<file path="src/rtl/reg_dump_reader.sv">
// Walks a register-file address range through one combinational read port and streams
// each word out MSB-first as bytes on a valid/ready link. `REG_DUMP_HEADER_EN adds a per-word header byte.
module reg_dump_reader #(
  parameter int DATA_WIDTH = 32,
  parameter int ADDR_WIDTH = 5
) (
  input  logic                  adc_sck,
  input  logic                  reset,
  input  logic                  start,
  input  logic [ADDR_WIDTH-1:0] first_addr,
  input  logic [ADDR_WIDTH-1:0] last_addr,
  output logic [ADDR_WIDTH-1:0] rd_addr,
  input  logic [DATA_WIDTH-1:0] rd_data,
  output logic [7:0]            tx_data,
  output logic                  tx_valid,
  input  logic                  tx_ready,
  output logic                  busy,
  output logic                  done
);

  localparam int BYTES = DATA_WIDTH / 8;
`ifdef REG_DUMP_HEADER_EN
  localparam int LAST_CNT = BYTES;
`else
  localparam int LAST_CNT = BYTES - 1;
`endif
  localparam int CW = $clog2(BYTES + 1) + 1;

  typedef enum logic [1:0] {S_IDLE, S_FETCH, S_SEND, S_DONE} state_t;

  state_t                r_state, w_next;
  logic [ADDR_WIDTH-1:0] r_cur, r_last;
  logic [DATA_WIDTH-1:0] r_shift;
  logic [CW-1:0]         r_cnt;
  logic                  w_hs, w_word_end, w_is_hdr, w_at_last;
  logic [7:0]            w_hdr;

  assign w_hs       = (r_state == S_SEND) && tx_ready;
  assign w_word_end = w_hs && (r_cnt == CW'(LAST_CNT));
  assign w_at_last  = (r_cur == r_last);
  assign w_hdr      = {3'b101, r_cur[4:0]};
`ifdef REG_DUMP_HEADER_EN
  assign w_is_hdr = (r_cnt == '0);
`else
  assign w_is_hdr = 1'b0;
`endif

  always_ff @(posedge adc_sck or negedge reset) begin
    if (!reset) r_state <= S_IDLE;
    else        r_state <= w_next;
  end

  always_comb begin
    w_next = r_state;
    case (r_state)
      S_IDLE:  if (start) w_next = (first_addr > last_addr) ? S_DONE : S_FETCH;
      S_FETCH: w_next = S_SEND;
      S_SEND:  if (w_word_end) w_next = w_at_last ? S_DONE : S_FETCH;
      S_DONE:  w_next = S_IDLE;
      default: w_next = S_IDLE;
    endcase
  end

  always_comb begin
    tx_valid = (r_state == S_SEND);
    busy     = (r_state == S_FETCH) || (r_state == S_SEND);
    done     = (r_state == S_DONE);
    tx_data  = 8'h00;
    if (r_state == S_SEND) tx_data = w_is_hdr ? w_hdr : r_shift[DATA_WIDTH-1 -: 8];
  end

  // Address is only advanced after the last word check, so last_addr=max never wraps.
  always_ff @(posedge adc_sck or negedge reset) begin
    if (!reset) begin
      r_cur   <= '0;
      r_last  <= '0;
      rd_addr <= '0;
      r_shift <= '0;
      r_cnt   <= '0;
    end else begin
      case (r_state)
        S_IDLE: if (start) begin
          r_cur   <= first_addr;
          r_last  <= last_addr;
          rd_addr <= first_addr;
        end
        S_FETCH: begin
          r_shift <= rd_data;
          r_cnt   <= '0;
        end
        S_SEND: if (w_hs) begin
          if (!w_is_hdr) r_shift <= r_shift << 8;
          r_cnt <= r_cnt + CW'(1);
          if (w_word_end && !w_at_last) begin
            r_cur   <= r_cur + ADDR_WIDTH'(1);
            rd_addr <= r_cur + ADDR_WIDTH'(1);
          end
        end
        default: ;
      endcase
    end
  end

endmodule

</file>
<file path="config.mk">
export PLATFORM = ihp-sg13g2
export DESIGN_NAME = reg_dump_reader
export DESIGN_NICKNAME = d
export VERILOG_FILES = /design/src/rtl/reg_dump_reader.sv
export SDC_FILE = /design/constraint.sdc
export NUM_CORES = 1
export LEC_CHECK = 0
export CAP_MARGIN = 20
export CORE_AREA = 20 20 107 110
export DETAILED_ROUTE_END_ITERATION = 16
export DIE_AREA = 0 0 127 130
export DONT_BUFFER_PORTS = 1
export GPL_ROUTABILITY_DRIVEN = 1
export PLACE_DENSITY_LB_ADDON = 0.05
export SKIP_CTS_REPAIR_TIMING = 1
export SLEW_MARGIN = 10
export SYNTH_ARGS = -nofsm -noshare
export SYNTH_HDL_FRONTEND = slang
export SYNTH_SLANG_ARGS = --single-unit
</file>
<file path="constraint.sdc">
create_clock -name adc_sck -period 1.6 [get_ports adc_sck]
set_clock_uncertainty 0.15 [all_clocks]
set_input_delay 0.08 -clock adc_sck [delete_from_list [all_inputs] [get_ports adc_sck]]
set_output_delay 0.08 -clock adc_sck [all_outputs]
set_load 0.1 [all_outputs]
</file>
Word-level counts from Yosys, hierarchy flattened
Cells that the tools add are included.
- register bits: 48
- word-level logic and storage cells: 43
- add/sub/neg operators: 2
- $lt $le $gt $ge: 1
- eq/ne operators: 9
- multiplexer cells: 14
- reduce and logical (&&, ||, !) cells: 12
- operators by type and width (kind ; number):
    $pmux 32 s2 ; 1
    $mux 32 ; 1
    $mux 5 ; 3
    $pmux 5 s2 ; 1
    $mux 2 ; 4
    $mux 8 ; 1
    $pmux 2 s4 ; 1
    $pmux 4 s2 ; 1
    $ne 2x1->1 const B ; 3
    $reduce_and 2->1 ; 3
    $add 5x1->5 const B ; 1
    $eq 5x5->1 ; 1
    $gt 5x5->1 ; 1
    $add 4x1->4 const B ; 1
    $eq 2x2->1 const B ; 2
    $eq 4x2->1 const B ; 1
    $mux 4 ; 1
    $reduce_and 4->1 ; 1
    $reduce_bool 2->1 ; 2
    $logic_and 1x1->1 ; 3
    $eq 2x1->1 const B ; 1
    $logic_not 2->1 ; 1
    $ne 2x2->1 const B ; 1
    $logic_not 1->1 ; 1
    $logic_or 1x1->1 ; 1

Longest topological paths before layout
Gate-level depths: netlist of the first run.
- word-level depth: 7
- mapped depth: 7
- gate-level depth less buffers: 5

Worst setup path before layout of the first run
Ideal clock, no wire load.
- kind: reg2out
- start: reg r_state[1]
- end: out tx_data[0]
- arrival time: 1372 ps
- required time: 1370 ps
- path slack: -2 ps
- cell stages (with the launch flop): 6
- path buffers: 2
- cell sequence: dfrbpq_1 nand2b_1 buf_2 inv_1 buf_1 and2_1
- cells in the longest elaborated chain, start to end: 2
- RTL lines (what ; RTL line ; text):
    start, declared ; 31 ; state_t r_state, w_next;
    start signal, assigned ; 50 ; else r_state <= w_next;
    $eq 2x2->1 ; - ;
    via tx_valid ; 15 ; output logic tx_valid,
    $mux 8 ; 69 ; if (r_state == S_SEND) tx_data = w_is_hdr ? w_hdr : r_shift[DATA_WIDTH-1 -: 8];
    end, declared ; 14 ; output logic [7:0] tx_data,
The timed path passes the listed nets, and every way through them passes these cells.

Worst setup path after layout of the first run
- start: reg r_state[0]
- end: out tx_data[0]
- cells in the longest elaborated chain, start to end: 2
- RTL lines (what ; RTL line):
    $eq 2x2->1 ; 69
    $mux 8 ; 69
Every way passes these cells.

==> impl_metrics.toml, run 1 <==
[synthesis]
synth.net_count = 269
yosysWarnings = 1
synth.distinct_cells = 24
syn_area_mm2 = 0.00441
ys_seq_area_share_pct = 53.3
syn_inst = 223
avgSynthCellArea_um2 = 19.8
synth-seq-cells = 48

[power_and_ir_drop]
seqPwrFrac_pct = 47.1
switching_share_pct = 33.2
power_per_cell_area_mw_per_mm2 = 993
leakage_uw = 0.174
combPwrFrac_pct = 44.8
peakVddDrop_v = 0.00734
clkPwrFrac_pct = 8.1
p_int_uw = 3690
netSwitchingPower_uw = 1830
power_uw = 5530

[worst_hold_path]
min_from = "tx_ready"
whs_path_depth = 5
min_path_type = "in -> reg"
min_to = "r_state[1]"

[sta]
setup_viol = 0
fanout_violations = 1
rsz0062_at_grt = "false"
finalHoldViolCount = 0
slew_headroom_pct = 80.5
fin_crit_ps = 1450
fin_crit_sh_pct = 90.4
max_freq_ghz = 0.691
tightest_slew_ps = 488
slew_viol_final = 0

[floorplan]
die_y_um = 130
die_area_mm2 = 0.0165
die_x_um = 127
pin_count = 62
taps = 0
core.rowCount = 23
core_region_area_mm2 = 0.00751
start_util_pct = 58.8

[global_route]
grt_pass1_vias = 1651
overflow = 0
grt_pass1_wl_um = 11200
grtUsageTotal_pct = 6.29
antenna_found_initial = 0
grt_max_degree = 49

[finish]
diodes = 0
nets = 343
n_fill_cell = 295
syn2layout_area_growth_pct = 26.0
instances_no_fill = 295
multi_input_area_mm2 = 0.00188
layout-drive-gt1-share_pct = 7.80
seqCellArea_mm2 = 0.00235
fin_util_pct = 74.1

[worst_setup_path]
regToRegStartpoint = "r_state[0]"
r2r_setup_slack_ps = 170
crit_type = "reg -> out"
crit_arrival_ps = 1220
crit_chain = "nand2b_1 -> buf_1 -> inv_1 -> buf_2 -> and2_1 -> buf_4"
endpoint_kind = "output pin"
path_max_fanout = 8
critical_path_required_ps = 1370
cpMaxStageDelayCell = "dfrbpq_1"
worst-path-buf-inv = 4
cp-start-kind = "flop"
critPathMaxStageDelay_ps = 230
crit_family = "buffers and inverters"
ff2ff_path_depth = 7
rr_endpoint = "r_cur[4]"

[detailed_routing]
routed_wl_um = 8770
wl_per_cell_um = 29.7
drtIter0Drc = 148
ant_nets = 0
metal3_length_um = 3480
drc = 0
wl_metal2_um = 5090
dr.pass1.iters = 4
vias = 1788
wl_metal4_um = 191
viasPerCell = 6.06

[clock_network]
cts_buffers = 9
clk_latency_ps = 230
cts_tree = "done"
cts_buffer_depth = 2
cts.sinks = 48
cts.reportedPaths.clkPinSlew_ps = 50
cts_max_level = 3
root_buffer = "buf_4"

[placement]
placed_cells = 239
io_buffers = 0
place_congestion = 0.530
place_hpwl_um = 5980

[run_status]
status = "finished, violations left"
violations = "max-fanout violations"

[flow_run]
drv_cap = 0
-- synthesized netlist by cell type --
| cell type | n | area (um^2) |
|---|---|---|
| mux2_1 | 53 | 962 |
| dfrbpq_1 | 48 | 2350 |
| inv_1 | 15 | 81.6 |
| a22oi_1 | 14 | 152 |
| and2_1 | 13 | 118 |
| o21ai_1 | 12 | 109 |
| nand2_1 | 11 | 79.8 |
| nor2_1 | 10 | 72.6 |
| nand2b_1 | 8 | 72.6 |
| xor2_1 | 7 | 102 |
| buf_1 | 6 | 43.5 |
| buf_2 | 5 | 45.4 |
| a21oi_1 | 4 | 36.3 |
| nor2b_1 | 4 | 36.3 |
| nand3_1 | 3 | 27.2 |
| nand4_1 | 2 | 21.8 |
| a21o_1 | 1 | 12.7 |
| a221oi_1 | 1 | 14.5 |
| buf_4 | 1 | 14.5 |
| nand3b_1 | 1 | 12.7 |
| nor3_1 | 1 | 9.07 |
| nor4_1 | 1 | 10.9 |
| or4_1 | 1 | 14.5 |
| xnor2_1 | 1 | 14.5 |
-- per-layer routing --
metal / share of wire [%] / GRT usage [%]
Metal5: 0 / 0
Metal4: 2.2 / 0
Metal3: 40 / 9.66
Metal2: 58 / 16.2
-- state kept, by name, summed over array words and instances, names as in the netlist --
signal and count:
r_shift 32, r_state 2, r_cnt 4, r_last 5
r_cur 5
-- stage by stage --
stage               setup WS [ps]  hold WS [ps]  setup TNS, ps  instance area (um^2)
floorplan                   -2.23          27.0          -17.8                  4410
global placement              239          45.4              0                  4630
detailed placement            170          46.8              0                  4630
CTS                          42.6          -198              0                  4760
global route                 19.5        -0.809              0                  5560
finish                        154          13.8              0                  5560
-- power groups by stage --
stage / Sequential (uW) / Clock, uW / Combinational (uW)
after global routing: 2640 / 507 / 2620
after global placement: 2600 / 0 / 2290
after detailed placement: 2620 / 0 / 2350
final: 2600 / 450 / 2480
after CTS: 2600 / 463 / 2360
after floorplan: 2750 / 0 / 1700
-- worst max-delay path by stage --
stage,start,to,slack (ps),cells past startpoint
global route,r_state[0],tx_data[0],20,6
CTS,r_state[0],busy,40,5
detailed placement,r_state[1],r_shift[26],170,4
global placement,r_state[1],r_shift[29],240,4
finish,r_state[0],tx_data[0],150,6
floorplan,r_state[1],tx_data[0],-2,5
-- logic make-up after synthesis --
logic type,share of synthesized area [%]
AND/OR/NAND/NOR,10.8
multiplexers,21.8
flip-flops,53.3
AO/OA/AOI/OAI,7.35
buffers and inverters,4.19
XOR/XNOR,2.63
-- area by class of cell --
type,count,share of cell area [%]
flip-flops and latches,48,42.3
multi-input cells,148,33.8
inverters,15,1.47
repair buffers,75,20.1
clock buffers,9,2.35
-- cell usage in the layout, fill, tap and decap left out --
cell type and instances:
a21o_1 1, a21oi_1 4, a221oi_1 1, a22oi_1 14, and2_1 13, buf_1 16, buf_16 1, buf_2 4
buf_4 11, buf_8 6, dfrbpq_1 47, dfrbpq_2 1, dlygate4sd3_1 46, inv_1 15, mux2_1 53, nand2_1 11
nand2b_1 8, nand3_1 3, nand3b_1 1, nand4_1 2, nor2_1 10, nor2b_1 4, nor3_1 1, nor4_1 1
o21ai_1 12, or4_1 1, xnor2_1 1, xor2_1 7
-- worst reg2reg max path, stage by stage, from the launching register on --
cell	delay, ps
dfrbpq_1	250
nand2b_1	110
buf_1	150
nor2_1	80
a22oi_1	150
buf_1	210
a21oi_1	110
a21oi_1	90
(Power assumes the default switching activity.)
==> run 2, diff against run 1 <==
- CORE_AREA: 20 20 107 110 -> 20 20 110 113
- DIE_AREA: 0 0 127 130 -> 0 0 130 133
- PLACE_DENSITY_LB_ADDON: 0.05 -> 0.1
- clock period: 1.6 -> 1.3 ns (I/O delays scaled with it)
==> run 2 against run 1 <==
The flow finishes with violations (negative hold slack, max-fanout violations). Wire length down 2.0%. Worst setup slack worse by 150 ps. Hold slack worse by 18 ps. Utilization up 3.6 points. Non-clock buffer count up 14. Sequential share of layout area down 3.3 points. Critical path depth unchanged. Global-route usage about the same. Sequential power up 23%. Die area up 4.7%. Clock-buffer cell count up 7. Total power up 35%. Largest cell class unchanged. Highest routed layer is now Metal5.
==> impl_metrics.toml, run 2 (synthesis gave the netlist of run 1 again) <==
[sta]
slew_viol_final = 0
fin_ws_ps = 1.63
setup_viol = 0
max_freq_ghz = 0.770
rsz0062_at_grt = "true"
fanout_violations = 1
fin_crit_sh_pct = 99.9
slew_headroom_pct = 80.2
fin_crit_ps = 1300
tightest_slew_ps = 497
finalHoldViolCount = 1
whs_ps = -4.10

[finish]
largest_register_ffs = 32
nets = 357
final_cell_mix = "mux2_1 (53), dlygate4sd3_1 (46), dfrbpq_1 (41)"
regMostFlops = "r_shift"
diodes = 0
fin_area_mm2 = 0.00606
layout-drive-gt1-share_pct = 17.1
layout_commonest_cell = "mux2_1"
top_regs = "r_shift x32, r_cur x5, r_last x5"
syn2layout_area_growth_pct = 37.2
fin_util_pct = 77.6

[floorplan]
pin_count = 62
core.rowCount = 23
start_util_pct = 56.6
die_y_um = 133
taps = 0
die_area_mm2 = 0.0173
die_x_um = 130
core_region_area_mm2 = 0.00780

[power_and_ir_drop]
netSwitchingPower_uw = 2380
power_per_cell_area_mw_per_mm2 = 1230
p_int_uw = 5090
seqPwrFrac_pct = 42.7
clkPwrFrac_pct = 8.4
leakage_uw = 0.171
switching_share_pct = 31.9
power_uw = 7470
peakVddDrop_v = 0.0107
combPwrFrac_pct = 48.8

[placement]
pre_cts_slack_ps = -20.9
io_buffers = 0
placed_cell_area_mm2 = 0.00499
place_congestion = 0.530
place_hpwl_um = 6160

[worst_setup_path]
path_max_fanout = 8
endpoint_kind = "flop"
crit_arrival_ps = 1240
critical_path_required_ps = 1240
crit_type = "reg -> reg"
cp-start-kind = "flop"

[global_route]
grt.metal2_usage_pct = 16.3
overflow = 0
antenna_found_initial = 0
metal4_usage_pct = 0
grtUsageTotal_pct = 6.31
grt_pass1_wl_um = 11900
grt_max_degree = 49
grtUsagemetal3_pct = 9.89
grt_busiest_layer = "Metal2"
grt_pass1_vias = 1777

[clock_network]
cts_buffers = 9
cts_max_level = 3
cts.sinks = 48
cts_buffer_depth = 2
cts_tree = "done"
cts.reportedPaths.clkPinSlew_ps = 50
clk_latency_ps = 230
root_buffer = "buf_4"

[detailed_routing]
vias = 1886
viasPerCell = 5.97
dr.pass1.iters = 4
wl_per_cell_um = 27.2
drc = 0
ant_nets = 0
drtIter0Drc = 63
routed_wl_um = 8600

[flow_run]
drv_cap = 0

[run_status]
status = "finished, violations left"
violations = "negative hold slack, max-fanout violations"

[worst_hold_path]
min_path_type = "in -> reg"
[run 2: area by class of cell]
type	instances	area [um^2]
fillers	296	1750
multi-input cells	148	1910
repair buffers	89	1510
flip-flops and latches	48	2360
inverters	15	87.1
clock buffers	16	181
[run 2: per-layer routing]
metal,wire length (um),vias to the layer above
Metal1,-,986
Metal2,4810,871
Metal3,3640,26
Metal4,126,3
Metal5,20,-
[run 2: per-stage QoR]
step	cells	setup TNS, ps
floorplan	223	0
global placement	248	0
detailed placement	248	-41.1
CTS	264	-1340
global route	316	-288
finish	316	0
[run 2: path summary, 6_finish.rpt]
check	start	end	slack, ps	cells past startpoint
setup / recovery	r_state[1]	r_cur[3]	2	6
hold / removal	last_addr[4]	r_state[1]	-4	4
setup reg to reg	r_state[1]	r_cur[3]	2	6
hold reg to reg	r_shift[4]	r_shift[4]	160	2
max in group asynchronous	reset	r_last[3]	610	2
min in group asynchronous	reset	r_cnt[0]	350	2
[run 2: critical path, stage by stage (launching register included)]
cell and delay [ps]:
dfrbpq_2 210, nand2b_1 70, or4_1 220, a22oi_1 170, buf_4 170, o21ai_1 70
a22oi_1 100
[run 2: power by group through the flow]
stage               Combinational, uW  Clock (uW)  Sequential [uW]
CTS                              3400         643             3200
detailed placement               3380           0             3220
floorplan                        2120           0             3410
global placement                 3310           0             3190
finish                           3650         631             3190
global route                     3860         701             3250
==> run 3, diff against run 2 <==
- BUFFER_PORTS_ARGS: unset -> -buffer_cell sg13g2_buf_2
- CORE_AREA: 20 20 110 113 -> 20 20 116 119
- CTS_CLUSTER_DIAMETER: unset -> 100
- DIE_AREA: 0 0 130 133 -> 0 0 136 139
- DONT_BUFFER_PORTS: 1 -> unset
==> run 3 against run 2 <==
The run now ends clean. Non-clock buffer count grew 54. Total power grew 1.2%. Critical path depth is the same. Clock-buffer cell count is the same. Hold slack gained 11 ps. Register-to-register slack gained 60 ps. Global-route usage shrank 0.57 points. Wire length grew 1.0%. Critical path type unchanged. Worst setup slack gained 59 ps. Fmax grew 4.7%. Clock power grew 0.6%. Final area grew 8.1%.
==> impl_metrics.toml, run 3 (synthesis gave the netlist of run 1 again) <==
[floorplan]
taps = 0
die_area_mm2 = 0.0189
core_region_area_mm2 = 0.00903
pin_count = 62
die_y_um = 139
start_util_pct = 48.9
die_x_um = 136
core.rowCount = 25

[worst_setup_path]
cpMostUsedCell = "nor2_1"
crit_family = "simple AND/OR/NAND/NOR gates"
rr_endpoint = "r_shift[6]"
path_max_fanout = 8
critPathMaxStageDelay_ps = 290
regToRegStartpoint = "r_state[0]"
endpoint_kind = "flop"
cp-start-kind = "flop"
crit_arrival_ps = 1200
cpMaxStageDelayCell = "nor2_1"
crit_type = "reg -> reg"
r2r_setup_slack_ps = 60
crit_chain = "buf_2 -> buf_1 -> nor2_1 -> nor2_1 -> a22oi_1 -> inv_1"
critical_path_required_ps = 1260
ff2ff_path_depth = 6
worst-path-buf-inv = 3

[finish]
instances_no_fill = 370
largest_register_ffs = 32
top_regs = "r_shift x32, r_cur x5, r_last x5"
syn2layout_area_growth_pct = 48.3
regMostFlops = "r_shift"
nets = 411
final_cell_mix = "buf_2 (57), mux2_1 (53), dlygate4sd3_1 (45)"
diodes = 0
layout_commonest_cell = "buf_2"
fin_area_mm2 = 0.00655
layout-drive-gt1-share_pct = 27.8

[worst_hold_path]
min_path_type = "in -> reg"
min_to = "r_cnt[0]"
min_from = "tx_ready"
whs_path_depth = 5

[clock_network]
root_buffer = "buf_4"
cts.reportedPaths.clkPinSlew_ps = 50
cts.sinks = 48
cts_buffer_depth = 2
cts_tree = "done"
cts_buffers = 9
clk_latency_ps = 230
cts_max_level = 3

[sta]
max_freq_ghz = 0.807
fin_crit_ps = 1240
setup_viol = 0
slew_viol_final = 0
finalHoldViolCount = 0
fanout_violations = 0
slew_headroom_pct = 85.5
fin_crit_sh_pct = 95.4
tightest_slew_ps = 364

[run_status]
status = "complete, no violations"

[flow_run]
drv_cap = 0

[global_route]
grt_max_degree = 9
antenna_found_initial = 0
overflow = 0
grt_pass1_vias = 1867
grt_pass1_wl_um = 11800
grtUsageTotal_pct = 5.74

[detailed_routing]
ant_nets = 0
vias = 2008
dr.pass1.iters = 4
wl_per_cell_um = 23.5
viasPerCell = 5.43
routed_wl_um = 8680
drtIter0Drc = 93
drc = 0

[placement]
placed_cells = 302
place_congestion = 0.523
placed_cell_area_mm2 = 0.00553
io_buffers = 61
place_hpwl_um = 6280

[power_and_ir_drop]
leakage_uw = 0.225
power_per_cell_area_mw_per_mm2 = 1150
peakVddDrop_v = 0.0106
==> run 3: cell type report <==
type	instances	area, um^2
Clock buffer	16	181
Fill cell	364	2480
Inverter	15	87.1
Multi-Input combinational cell	148	1900
Sequential cell	48	2370
Timing Repair Buffer	143	2000
==> run 3: worst register-to-register path: stages, from the launching register on <==
cell	delay, ps
dfrbpq_1	190
buf_2	110
buf_1	110
nor2_1	50
nor2_1	290
a22oi_1	160
inv_1	60
==> run 3: how the worst max path moves through the flow <==
stage | from | cells after the start | endpoint | slack [ps]
after global placement | r_state[1] | 5 | r_shift[30] | 50
final | r_state[0] | 6 | r_shift[6] | 60
after CTS | r_state[1] | 6 | tx_data[4] | -160
after detailed placement | r_state[1] | 5 | r_shift[25] | 20
after global routing | r_state[0] | 6 | r_shift[6] | -50
after floorplan | r_state[1] | 5 | tx_data[0] | 10
==> run 3: where the power goes <==
group          switching [uW]  internal, uW  total [uW]
Sequential                259          2950        3210
Clock                     320           315         635
Combinational            1770          1930        3710
Total                    2350          5200        7560
==> run 3: per-stage QoR <==
step	total power (uW)	worst slack, ps	setup TNS (ps)	utilization (%)	hold WS (ps)
finish	7560	60.2	0	72.5	6.51
global route	7880	-48.1	-53.4	72.5	22.8
CTS	7390	-164	-1300	63.3	-142
detailed placement	6740	18.1	0	61.3	107
global placement	6690	49.3	0	61.3	104
floorplan	5530	13.1	0	-	12.0
==> run 3: routing by layer <==
layer / GRT usage (%) / up-vias / share of wire, % / routed length (um)
Metal3: 9.28 / 26 / 42 / 3610
Metal2: 14.1 / 880 / 57 / 4930
Metal4: 0 / 0 / 1.6 / 140
Metal5: 0 / - / 0 / 0
Metal1: - / 1102 / - / -
